<file path="src/rtl/cache_ctrl.sv">
// cache_ctrl: blocking cache controller between a CPU pipeline, a cache array and memory.
// Latency: read hit 0 cycles (combinational); read miss = memory ack cycles + 3 to stall release.
// Backpressure: stall freezes the CPU; memory handshake is req held until a one-cycle ack.
//
// Ports:
//   clk, rst                      rising-edge clock, synchronous active-low reset
//   cpu_rd/cpu_wr/cpu_addr/cpu_wdata   CPU load/store request (store wins if both set)
//   cpu_rdata, stall              load result and pipeline freeze
//   c_hit, c_rdata, c_raddr       cache lookup (c_raddr follows cpu_addr combinationally)
//   c_waddr, c_wdata, c_dwe       cache fill port, one-cycle write strobe
//   mem_req/mem_we/mem_addr/mem_wdata/mem_rdata/mem_ack   memory request/ack handshake
//
// Build option: define CACHE_CTRL_WBUF_EN to add a one-entry posted write buffer so that
// stores into an empty buffer do not stall the CPU.

module cache_ctrl #(
  parameter int ADDR_W = 8,
  parameter int DATA_W = 16
) (
  input  logic              clk,
  input  logic              rst,
  input  logic              cpu_rd,
  input  logic              cpu_wr,
  input  logic [ADDR_W-1:0] cpu_addr,
  input  logic [DATA_W-1:0] cpu_wdata,
  output logic [DATA_W-1:0] cpu_rdata,
  output logic              stall,
  input  logic              c_hit,
  input  logic [DATA_W-1:0] c_rdata,
  output logic [ADDR_W-1:0] c_raddr,
  output logic [ADDR_W-1:0] c_waddr,
  output logic [DATA_W-1:0] c_wdata,
  output logic              c_dwe,
  output logic              mem_req,
  output logic              mem_we,
  output logic [ADDR_W-1:0] mem_addr,
  output logic [DATA_W-1:0] mem_wdata,
  input  logic [DATA_W-1:0] mem_rdata,
  input  logic              mem_ack
);

  typedef enum logic [2:0] {
    IDLE   = 3'd0,
    RD_REQ = 3'd1,
    FILL   = 3'd2,
    RESP   = 3'd3,
    WR_REQ = 3'd4
  } state_t;

  state_t            r_state;
  logic [DATA_W-1:0] r_cpu_rdata;
  logic              r_c_dwe;
  logic [ADDR_W-1:0] r_c_waddr;
  logic [DATA_W-1:0] r_c_wdata;
  logic              r_mem_req;
  logic              r_mem_we;
  logic [ADDR_W-1:0] r_mem_addr;
  logic [DATA_W-1:0] r_mem_wdata;

  logic w_idle;
  logic w_store;
  logic w_load;
  logic w_hit;
  logic w_miss;
  logic w_store_go;
  logic w_miss_go;
  logic w_stall;

  // Request decode only happens in IDLE; a store masks a simultaneous load.
  assign w_idle  = (r_state == IDLE);
  assign w_store = rst && w_idle && cpu_wr;
  assign w_load  = rst && w_idle && cpu_rd && !cpu_wr;
  assign w_hit   = w_load && c_hit;
  assign w_miss  = w_load && !c_hit;

`ifdef CACHE_CTRL_WBUF_EN
  // Buffer entry is the in-flight memory write; it owns the memory port until acked.
  logic r_wb_vld;

  // A miss must not overtake a buffered write, so it waits in IDLE (stalled) until drain.
  assign w_store_go = w_store && !r_wb_vld;
  assign w_miss_go  = w_miss && !r_wb_vld;
  assign w_stall    = (w_store && r_wb_vld) || w_miss ||
                      (r_state == RD_REQ) || (r_state == FILL);
`else
  assign w_store_go = w_store;
  assign w_miss_go  = w_miss;
  // Stall drops in the ack cycle itself so the CPU retires the store on that edge
  // and does not present it again when the FSM is back in IDLE.
  assign w_stall    = w_store || w_miss ||
                      (r_state == RD_REQ) || (r_state == FILL) ||
                      ((r_state == WR_REQ) && !mem_ack);
`endif

  assign stall     = rst && w_stall;
  assign cpu_rdata = w_hit ? c_rdata : r_cpu_rdata;
  assign c_raddr   = cpu_addr;
  assign c_waddr   = r_c_waddr;
  assign c_wdata   = r_c_wdata;
  assign c_dwe     = r_c_dwe;
  assign mem_req   = r_mem_req;
  assign mem_we    = r_mem_we;
  assign mem_addr  = r_mem_addr;
  assign mem_wdata = r_mem_wdata;

  always_ff @(posedge clk) begin
    if (!rst) begin
      r_state     <= IDLE;
      r_cpu_rdata <= '0;
      r_c_dwe     <= 1'b0;
      r_c_waddr   <= '0;
      r_c_wdata   <= '0;
      r_mem_req   <= 1'b0;
      r_mem_we    <= 1'b0;
      r_mem_addr  <= '0;
      r_mem_wdata <= '0;
`ifdef CACHE_CTRL_WBUF_EN
      r_wb_vld    <= 1'b0;
`endif
    end else begin
      // Fill strobe is a single-cycle pulse unless re-armed below.
      r_c_dwe <= 1'b0;
`ifdef CACHE_CTRL_WBUF_EN
      if (r_wb_vld && mem_ack) begin
        r_wb_vld  <= 1'b0;
        r_mem_req <= 1'b0;
        r_mem_we  <= 1'b0;
      end
`endif
      case (r_state)
        IDLE: begin
          if (w_store_go) begin
            // Write-allocate/write-through: cache fill and memory write start together.
            r_mem_req   <= 1'b1;
            r_mem_we    <= 1'b1;
            r_mem_addr  <= cpu_addr;
            r_mem_wdata <= cpu_wdata;
            r_c_dwe     <= 1'b1;
            r_c_waddr   <= cpu_addr;
            r_c_wdata   <= cpu_wdata;
`ifdef CACHE_CTRL_WBUF_EN
            r_wb_vld    <= 1'b1;
`else
            r_state     <= WR_REQ;
`endif
          end else if (w_miss_go) begin
            r_mem_req  <= 1'b1;
            r_mem_we   <= 1'b0;
            r_mem_addr <= cpu_addr;
            r_state    <= RD_REQ;
          end
        end
        RD_REQ: begin
          if (mem_ack) begin
            // r_c_wdata doubles as the registered miss data for the RESP cycle.
            r_mem_req <= 1'b0;
            r_c_dwe   <= 1'b1;
            r_c_waddr <= r_mem_addr;
            r_c_wdata <= mem_rdata;
            r_state   <= FILL;
          end
        end
        FILL: begin
          r_cpu_rdata <= r_c_wdata;
          r_state     <= RESP;
        end
        RESP: begin
          r_state <= IDLE;
        end
        WR_REQ: begin
          if (mem_ack) begin
            r_mem_req <= 1'b0;
            r_mem_we  <= 1'b0;
            r_state   <= IDLE;
          end
        end
        default: begin
          r_state <= IDLE;
        end
      endcase
    end
  end

endmodule

</file>
<file path="config.mk">
export PLATFORM = asap7
export DESIGN_NAME = cache_ctrl
export DESIGN_NICKNAME = d
export VERILOG_FILES = /design/src/rtl/cache_ctrl.sv
export SDC_FILE = /design/constraint.sdc
export NUM_CORES = 1
export LEC_CHECK = 0
export BUFFER_PORTS_ARGS = -buffer_cell BUFx4_ASAP7_75t_R
export CORE_ASPECT_RATIO = 0.7
export CORE_UTILIZATION = 45
export CORNER = BC
export CTS_CLUSTER_DIAMETER = 20
export CTS_CLUSTER_SIZE = 25
export DETAILED_ROUTE_END_ITERATION = 12
export PLACE_DENSITY = 0.71
export SETUP_SLACK_MARGIN = 40.0
export SYNTH_ARGS = -nofsm -noshare
export SYNTH_HDL_FRONTEND = slang
export SYNTH_SLANG_ARGS = --single-unit
export TNS_END_PERCENT = 30
</file>
<file path="constraint.sdc">
# times in ps, capacitances in fF
create_clock -name clk -period 236 [get_ports clk]
set_input_delay 23.6 -clock clk [delete_from_list [all_inputs] [get_ports clk]]
set_output_delay 23.6 -clock clk [all_outputs]
set_load 2 [all_outputs]
</file>
== Yosys cells after proc, flatten, opt, wreduce, memory -nomap -nowiden ==
Index checks and enable logic that the tools add are counted.
Operators by class
  equal/unequal tests: 8
  mux-type cells: 24
  reductions and logical operators: 27
Operator list (number)
  $mux 16: 3
  $mux 8: 4
  $pmux 16 s2: 1
  $pmux 8 s2: 1
  $mux 3: 4
  $pmux 3 s4: 1
  $reduce_and 3->1: 4
  $logic_and 1x1->1: 8
  $reduce_bool 2->1: 4
  $mux 1: 7
  $pmux 1 s2: 3
  $logic_or 1x1->1: 4
  $ne 2x1->1 const B: 2
  $ne 2x2->1 const B: 2
  $reduce_and 2->1: 2
  $eq 3x1->1 const B: 1
  $eq 3x2->1 const B: 1
  $eq 3x3->1 const B: 1
  $logic_not 1->1: 3
  $logic_not 3->1: 1
  $ne 3x1->1 const B: 1
  $reduce_or 2->1: 1
Storage, ports and cells
  flip-flop bits (word level): 70
  input bits: 62
  output and inout bits: 76
  logic and storage cells: 68

== Depth between registers and ports, before layout ==
Gate-level depths: netlist (run 1).
  word-level depth: 10
  depth in mapped cells: 7
  mapped depth without buffers: 4

== Worst setup path before layout (run 1) ==
Ideal clock, no wire load.
  kind: register to output
  start: register r_state[2]
  end: output port cpu_rdata[11]
  data arrival time: 161.4 ps
  data required time: 212.4 ps
  path slack: 51.0 ps
  cell stages (with the launch flop): 7
  buffers on the path: 2
  cell sequence: DFFHQNx1 BUFx6f AND3x1 AND5x2 BUFx4f NOR2x1 AO21x1
Between the ends
  cells in the longest elaborated chain, start to end: 6
Ends and longest elaborated chain
  from (decl): line 50  | state_t r_state;
  from (signal assigned): line 108  | r_state <= IDLE;
  from (signal assigned): line 144  | r_state <= WR_REQ;
  from (signal assigned): line 150  | r_state <= RD_REQ;
  $logic_not 3->1: line 70  | assign w_idle = (r_state == IDLE);
  $logic_and 1x1->1 (3 in a row): line 72  | assign w_load = rst && w_idle && cpu_rd && !cpu_wr;
  $logic_and 1x1->1: line 73  | assign w_hit = w_load && c_hit;
  $mux 16: line 96  | assign cpu_rdata = w_hit ? c_rdata : r_cpu_rdata;
  to (decl): line 26  | output logic [DATA_W-1:0] cpu_rdata,
No other way between the ends.

== Worst setup path in the final report (run 1) ==
  start: register r_state[0]
  end: output port cpu_rdata[13]
The elaborated chain is that of the path after synthesis.

==> summary.txt, run 1 <==
input/output buffers: 137
Post-Syn Nets: 488
site row count: 32
clk sinks: 70
Synth area leader: DFFHQNx1
CTS tree: built
Period minus WS final: 236 ps
post-detail-place hpwl: 904 um
Clock Skew: 2.16 ps
Yosys warnings: 1
TritonCTS Buffers: 9
wire per inst: 1.94 um
total grt overflow: 0
Final Slew Violations: 0
Max Clock Freq: 4230 MHz
final hold vios: 0
commonest non-fill, non-tap cells in the layout: BUFx4 (131), INVx1 (72), DFFHQNx1 (70)
Yosys cell types: 25
first-pass GRT wire length: 1920 um
n_diodes: 0
startpoint types: register
largest cells by area after synthesis: DFFHQNx1 (40%), OA21x2 (12%), AO21x1 (8.5%), OA211x2 (7.7%), INVx1 (6.1%)
io pins: 138
HP Class: in2reg
status: finished, violations left
ratio of cells with drive above 1 in the final layout: 52.4%
final setup vio count: 5
setup TNS: -1.52 ps
DRT antenna net count: 0
syn_area_per_cell: 0.120 um2
Seq. cell area: 20.4 um2
Yosys reg bits: 70
Clock Tree Buf Depth: 2
Max IR drop VDD: 0.00435 V
RSZ-0062 raised after global routing: true
share of the synthesized area in the top cell type: 39.8%
Total Routed Length: 1230 um
failing checks: negative setup slack
Rel. slew slack: 47.2%
Main synth FF type: DFFHQNx1
Synth Instances: 426
LEAKAGE: 0.0485 uW
clk slew on worst S/H paths: 16 ps
Final WS setup: -0.431 ps
Multi-input gate area: 24.6 um2
worst slew pin tran: 169 ps
Vias/cell: 6.66
die span in x: 14.8 um
core region area: 110 um2
die area: 161 um2
worst-path fanout max: 7
DR pass1 iterations: 4
die height: 10.9 um
H-tree Lvls: 3
Max Cap Viol: 0
RePlAce Congestion: 0.552
vias: 4234
Initial Utilization: 46.8%
vias in the first global route: 3907
synth-to-layout area growth: 35.0%
Filler cells: 617
commonest non-fill, non-tap cell in the layout: BUFx4
post-layout util: 63.1%
Final Net Count: 631
Worst-Skew Late Latency: 46 ps
drt initial violations: 106
pwr dens: 18000 nW/um2
DRC viols: 0
total track usage: 9.33%
type of the worst setup path: reg2out
post-synthesis sequential area ratio: 39.8%
Mapped Area: 51.3 um2
Arr. time, crit path: 213 ps
Place WS: 30.1 ps
largest net degree at the start of global routing: 72
Post-synth ARST share: 0%
placed cell count: 598
Root Buffer: BUFx4
CP Data Required Time: 212 ps
Final Cycle Share: 100%
CP Capture Type: output pin
fin cells: 636
==> cell type report <==
type                    count  area share, %
inverters                  72           4.55
multi-input cells         242           35.5
clock buffers              13           1.87
flip-flops and latches     70           29.5
repair buffers            174           25.8
well taps                  64           2.70
clock inverters             1          0.105
==> cells by family after synthesis <==
group | count (synthesis) | synth area share [%]
compound gates | 147 | 29.2
xor+xnor | 1 | 0.313
buf+inv | 114 | 13.4
simple gates | 94 | 17.3
flops | 70 | 39.8
==> where the power goes <==
group,total [uW],switching [uW],internal [uW]
Clock,275,151,124
Sequential,544,25.9,518
Combinational,426,182,244
Total,1250,360,886
==> layer usage <==
| metal | vias up | track usage, % | routed length [um] |
|---|---|---|---|
| M6 | 0 | 0 | 0 |
| M4 | 73 | 5.64 | 171 |
| M1 | 1691 | - | - |
| M2 | 2177 | 22.5 | 512 |
| M3 | 293 | 15.2 | 498 |
| M7 | - | 0 | 0 |
| M5 | 0 | 3.04 | 51 |
==> synth_stat cells, types with 2 or more instances <==
library cell   n
BUFx4f         2
NAND2x1       18
BUFx3          4
AND3x1        20
INVx1         72
AND2x2         3
DFFHQNx1      70
BUFx2         29
NOR2x1        25
BUFx6f         7
OA211x2       34
OR3x1         19
AOI21x1        2
AO21x1        50
AND5x2         2
OA21x2        59
OR4x1          2
==> through the flow <==
stage	instance area (um2)	total power, uW	hold WS [ps]
after floorplan	51.3	827	27.2
after global placement	64.9	962	45.5
after detailed placement	64.9	964	45.6
after CTS	68.9	1250	1.56
after global routing	69.2	1280	0.366
final	69.2	1250	2.68
==> state kept, by name (all words and copies together), names as in the netlist <==
register and flops:
c_dwe 1, mem_req 1, r_cpu_rdata 16, mem_we 1, mem_addr 8, mem_wdata 16
c_wdata 16, r_state 3, c_waddr 8
==> path summary, 6_finish.rpt <==
check / start / endpoint / slack (ps) / depth (start not counted)
setup / recovery: r_state[0] / cpu_rdata[13] / -0.4 / 6
hold / removal: cpu_addr[0] / mem_addr[0] / 3 / 2
setup reg to reg: r_state[2] / c_wdata[11] / 41 / 6
hold reg to reg: mem_wdata[13] / mem_wdata[13] / 53 / 3
==> critical path, stage by stage, from the launching register on <==
cell      delay [ps]
DFFHQNx1          47
AND3x2            26
AND5x2            31
BUFx6f            19
NOR2x1             8
AO21x1            18
BUFx4f            14
==> repair_timing <==
action                                  4_1_cts  5_1_grt
hold endpoints to repair                     16        1
endpoints found under the setup margin       17       46
cloned                                        2        0
pin swaps                                     2       12
setup buffers                                 5        0
resized for setup                            27        7
hold buffers                                 16        1
(Power assumes the default switching activity.)
==> run 2: changes to the inputs <==
--- a/config.mk
+++ b/config.mk
@@ -13,7 +13,7 @@
 export CTS_CLUSTER_SIZE = 25
 export DETAILED_ROUTE_END_ITERATION = 12
 export PLACE_DENSITY = 0.71
-export SETUP_SLACK_MARGIN = 40.0
+export SLEW_MARGIN = 10
 export SYNTH_ARGS = -nofsm -noshare
 export SYNTH_HDL_FRONTEND = slang
 export SYNTH_SLANG_ARGS = --single-unit
==> run 2 against run 1 <==
Against the previous run: the run still ends with negative setup slack unresolved; register-to-register slack got worse by 2 ps; non-clock buffer count stayed put; critical endpoint is now stall; via count hardly changed.
==> summary.txt, run 2 (same netlist as run 1, synthesis figures left out) <==
Seq pwr share: 43.6% (about the same)
site row count: 32 (unchanged)
slowest stage cell, crit path: DFFHQNx1
type of the worst setup path: reg2out
die height: 10.9 um (unchanged)
Fin Hold WS: 2.60 ps (-0.0888 ps)
Clock Tree Buf Depth: 2 (unchanged)
Net Sw Power: 360 uW (about the same)
RSZ-0062 raised after global routing: true
Final Slew Violations: 0 (unchanged)
input/output buffers: 137 (unchanged)
CP max stage delay: 43 ps (-4 ps)
n_diodes: 0 (unchanged)
Root Buffer: BUFx4
FF-to-FF Start: r_state[1]
post-detail-place hpwl: 904 um (unchanged)
R2R Path End: c_wdata[11]
H-tree Lvls: 3 (unchanged)
LEAKAGE: 0.0483 uW (-0.41%)
HP Class: in2reg
io pins: 138 (unchanged)
Vias/cell: 6.66 (about the same)
DRC viols: 0 (unchanged)
R2R Setup Slk: 39 ps (-2 ps)
setup TNS: -1.82 ps (-0.296 ps)
Final Net Count: 631 (unchanged)
wire per inst: 1.94 um (+0.32%)
synth-to-layout area growth: 34.5%
worst-path fanout max: 30 (+23)
ratio of cells with drive above 1 in the final layout: 51.6% (-0.87 points)
final setup vio count: 1 (-4)
total power: 1240 uW (about the same)
hold path start: cpu_addr[0]
commonest non-fill, non-tap cell in the layout: BUFx4
Final WS setup: -1.82 ps (-1.39 ps)
startpoint types: register
Max Cap Viol: 0 (unchanged)
Clock Skew: 2.55 ps (+0.394 ps)
Power Internal: 885 uW (about the same)
clk sinks: 70 (unchanged)
Period minus WS final: 238 ps (+1.39 ps)
r2r worst-path depth: 6 (unchanged)
placed cell count: 598 (unchanged)
Clock Power Share: 22.2% (about the same)
commonest non-fill, non-tap cells in the layout: BUFx4 (130), INVx1 (72), DFFHQNx1 (70)
total track usage: 9.33% (unchanged)
Initial Utilization: 46.8% (unchanged)
Final Cycle Share: 101% (+0.59 points)
CP Data Required Time: 212 ps (about the same)
status: finished, violations left
Total Routed Length: 1240 um (+0.32%)
Hold Path Depth: 2 (unchanged)
die span in x: 14.8 um (unchanged)
Max IR drop VDD: 0.00435 V (about the same)
switching share of power: 28.9% (about the same)
RePlAce Congestion: 0.552 (unchanged)
crit path launch: r_state[1]
Filler cells: 624 (+1.1%)
vias in the first global route: 3907 (unchanged)
DR pass1 iterations: 2 (-2)
TritonCTS Buffers: 9 (unchanged)
Arr. time, crit path: 214 ps (about the same)
drt initial violations: 106 (unchanged)
worst slew pin tran: 171 ps (+1.93 ps)
sequence of cells on the critical path: BUFx6f -> AND5x2 -> BUFx12f -> OR5x1 -> AND2x2 -> BUFx4
WHS Endpoint: mem_addr[0]
core region area: 110 um2 (unchanged)
DRT antenna net count: 0 (unchanged)
pwr dens: 18000 nW/um2 (+0.32%)
failing checks: negative setup slack
die area: 161 um2 (unchanged)
CTS tree: built
Max Clock Freq: 4200 MHz (-0.58%)
fin cells: 636 (unchanged)
Rel. slew slack: 46.6% (-0.60 points)
combinational power share: 34.2% (about the same)
final hold vios: 0 (unchanged)
largest net degree at the start of global routing: 72 (unchanged)
vias: 4233 (-0.024%)
Worst-Skew Late Latency: 46 ps (about the same)
CP Capture Type: output pin
total grt overflow: 0 (unchanged)
clk slew on worst S/H paths: 16 ps (about the same)
Place WS: 30.1 ps (unchanged)
first-pass GRT wire length: 1920 um (unchanged)
[run 2: routing by layer]
layer,track usage [%],vias to the layer above,share of wire (%),wire length [um]
M1,-,1691,-,-
M2,22.5,2182,42,514
M3,15.2,292,41,502
M4,5.64,68,14,168
M5,3.04,0,4.2,52
M6,0,0,0,0
M7,0,-,0,0
[run 2: repair_timing]
action | 4_1_cts | 5_1_grt
hold buffers | 16 | 1
pin swaps | 2 | 1
cloned | 2 | 0
setup buffers | 5 | 0
setup endpoints to repair | 14 | 17
hold endpoints to repair | 16 | 1
resized for setup | 27 | 1
[run 2: how the worst max path moves through the flow]
stage	to	slack (ps)	cells past startpoint
floorplan	cpu_rdata[11]	51	6
global placement	cpu_rdata[12]	33	6
detailed placement	cpu_rdata[12]	30	6
CTS	cpu_rdata[13]	-3	6
global route	cpu_rdata[13]	-7	6
finish	stall	-2	6
[run 2: metrics by stage]
| stage | utilization (%) | area [um2] |
|---|---|---|
| after CTS | 62.8 | 68.9 |
| final | 62.9 | 69.0 |
| after global routing | 62.9 | 69.0 |
| after detailed placement | 59.1 | 64.9 |
| after floorplan | - | 51.3 |
| after global placement | 59.1 | 64.9 |
[run 2: final cells by class]
class	instances	area, um2	area share [%]
inverters	72	3.15	4.57
repair buffers	174	17.8	25.9
well taps	64	1.87	2.71
multi-input cells	242	24.3	35.3
flip-flops and latches	70	20.4	29.6
clock buffers	13	1.30	1.88
clock inverters	1	0.0729	0.106
[run 2: critical path, delay by kind of cell (launching register included)]
family / cells / cell delay [ps]
buf+inv: 3 / 54
simple gates: 3 / 65
flops: 1 / 43
[run 2: power by group through the flow]
stage	registers [uW]	clock network, uW	logic (uW)
2_1_floorplan	555	0	272
3_3_place_gp	558	0	404
3_5_place_dp	558	0	406
4_1_cts	543	279	425
5_1_grt	545	291	442
6_report	543	276	425
==> run 3: changes to the inputs <==
--- a/config.mk
+++ b/config.mk
@@ -12,7 +12,7 @@
 export CTS_CLUSTER_DIAMETER = 20
 export CTS_CLUSTER_SIZE = 25
 export DETAILED_ROUTE_END_ITERATION = 12
-export PLACE_DENSITY = 0.71
+export PLACE_DENSITY = 0.7
 export SLEW_MARGIN = 10
 export SYNTH_ARGS = -nofsm -noshare
 export SYNTH_HDL_FRONTEND = slang
==> run 3 against run 2 <==
Against the previous run: critical path type unchanged; sequential cell count unchanged; via count rose by 1.3%; clock skew is 0.43 ps higher; highest routed layer unchanged; routed wire length rose by 1.5%; final cell count is 0.94% higher; the run still ends with negative setup slack unresolved; worst setup slack gained 1.4 ps; utilization is 0.92 points higher; sequential share of layout area down 0.43 points.
==> summary.txt, run 3 (same netlist as run 1, synthesis figures left out) <==
final hold vios: 0 (unchanged)
die area: 161 um2 (unchanged)
CP Data Required Time: 212 ps (about the same)
max layer used: M5
HP Class: in2reg
ratio of cells with drive above 1 in the final layout: 53.5% (+1.9 points)
Clock Tree Buf Depth: 2 (unchanged)
combinational power share: 32.8% (-1.4 points)
Root Buffer: BUFx4
Max Clock Freq: 4230 MHz (+0.60%)
wire per inst: 1.95 um (+0.51%)
worst-path fanout max: 6 (-80%)
FF-to-FF Start: r_state[0]
R2R Setup Slk: 16 ps (-23 ps)
hold path start: cpu_addr[6]
TritonCTS Buffers: 9 (unchanged)
Worst path top cell family by delay: simple AND/OR/NAND/NOR gates
Worst-Skew Late Latency: 47 ps (about the same)
M4 Wirelength: 167 um (-0.60%)
switching share of power: 28.5% (-0.42 points)
post-route cell area: 70.0 um2 (+1.5%)
H-tree Lvls: 3 (unchanged)
Rel. slew slack: 63.0% (+16 points)
Max Cap Viol: 0 (unchanged)
total track usage: 9.54% (+0.21 points)
synth-to-layout area growth: 36.4%
Final Slew Violations: 0 (unchanged)
Clock Power Share: 25.6% (+3.4 points)
CTS tree: built
Max IR drop VDD: 0.00538 V (+24%)
setup TNS: -1.05 ps (+0.766 ps)
largest net degree at the start of global routing: 65 (-9.7%)
status: finished, violations left
DRT antenna net count: 0 (unchanged)
input/output buffers: 137 (unchanged)
CP max stage delay: 44 ps (about the same)
Final WS setup: -0.389 ps (+1.43 ps)
M2 wire length: 517 um (+0.58%)
total grt overflow: 0 (unchanged)
sequence of cells on the critical path: BUFx3 -> AND2x2 -> AND2x4 -> OR5x1 -> AND2x2 -> BUFx4
post-detail-place hpwl: 903 um (about the same)
failing checks: negative setup slack
Total Routed Length: 1260 um (+1.5%)
clk slew on worst S/H paths: 18 ps (+2 ps)
die span in x: 14.8 um (unchanged)
Period minus WS final: 236 ps (-1.43 ps)
commonest non-fill, non-tap cells in the layout: BUFx4 (130), INVx1 (71), DFFHQNx1 (70)
Hold Path Depth: 2 (unchanged)
Vias/cell: 6.68 (+0.40%)
Filler cells: 593 (-5.0%)
Initial Utilization: 46.8% (unchanged)
drt initial violations: 115 (+8.5%)
CP Capture Type: output pin
r2r worst-path depth: 7 (+1)
n_diodes: 0 (unchanged)
Clock Skew: 2.99 ps (+0.433 ps)
Most common cell on crit path: AND2x2
commonest non-fill, non-tap cell in the layout: BUFx4
Seq pwr share: 41.6% (-2.0 points)
site row count: 32 (unchanged)
Arr. time, crit path: 213 ps (about the same)
cell count along the critical path: 6 (unchanged)
RSZ-0062 raised after global routing: true
worst slew pin tran: 119 ps (-52.5 ps)
pwr dens: 18700 nW/um2 (+3.4%)
die height: 10.9 um (unchanged)
DRC viols: 0 (unchanged)
Final Cycle Share: 100% (-0.61 points)
RePlAce Congestion: 0.539 (-2.3%)
clk sinks: 70 (unchanged)
core region area: 110 um2 (unchanged)
DR pass1 iterations: 4 (+2)
type of the worst setup path: reg2out
WP buf/inv: 2 (-1)
Net Sw Power: 372 uW (+3.4%)
Power Internal: 934 uW (+5.6%)
first-pass GRT wire length: 1980 um (+3.3%)
M3 wire length: 505 um (+0.60%)
crit path launch: r_state[1]
slowest stage cell, crit path: DFFHQNx1
vias in the first global route: 4046 (+3.6%)
vias: 4290 (+1.3%)
io pins: 138 (unchanged)
Final Net Count: 635 (+0.63%)
LEAKAGE: 0.0491 uW (+1.6%)
DP Area: 64.6 um2 (-0.40%)
startpoint types: register
final setup vio count: 3 (+2)
## run 3: changes by cell type in the layout (fill, tap and decap cells not counted), sizes merged
| cell | previous run | this run |
|---|---|---|
| BUF | 187 | 192 |
| INV | 73 | 74 |
## run 3: worst paths after layout
kind	to
setup / recovery	stall
hold / removal	mem_addr[6]
setup reg to reg	c_waddr[5]
hold reg to reg	mem_wdata[4]
## run 3: power groups by stage
stage / sequential [uW] / combinational, uW / clock, uW
5_1_grt: 546 / 445 / 349
6_report: 544 / 429 / 334
2_1_floorplan: 555 / 272 / 0
3_3_place_gp: 559 / 400 / 0
3_5_place_dp: 559 / 402 / 0
4_1_cts: 542 / 424 / 336
## run 3: layout make-up
cell class                 instances  area (um2)  share of cell area (%)
timing repair buffer             178        18.0                    25.7
multi-input combinational        242        24.7                    35.3
clock inverter                     2       0.146                   0.208
tap                               64        1.87                    2.67
inverter                          72        3.16                    4.52
sequential                        70        20.4                    29.2
clock buffer                      14        1.65                    2.35
## run 3: per-stage QoR
step | instances | power (uW) | utilization [%] | hold slack, ps | setup slack (ps)
finish | 642 | 1310 | 63.8 | 2.67 | -0.389
global route | 642 | 1340 | 63.8 | 0.418 | -7.43
CTS | 640 | 1300 | 63.1 | 0.929 | -1.87
detailed placement | 597 | 961 | 58.9 | 45.5 | 30.5
global placement | 597 | 959 | 58.9 | 45.5 | 32.5
floorplan | 426 | 827 | - | 27.2 | 51.0
## run 3: repair_timing
item,in CTS,in global routing
hold endpoints to repair,19,2
setup buffers,7,0
resized for setup,19,20
endpoints found under the setup margin,17,17
hold buffers,18,2
pin swaps,2,2
gates cloned,2,0
## run 3: metal layers
| layer | track usage, % | vias up |
|---|---|---|
| M2 | 23.1 | 2185 |
| M3 | 15.5 | 325 |
| M4 | 5.11 | 79 |
| M5 | 3.86 | 0 |
| M6 | 0 | 0 |
| M7 | 0 | - |
| M1 | - | 1701 |
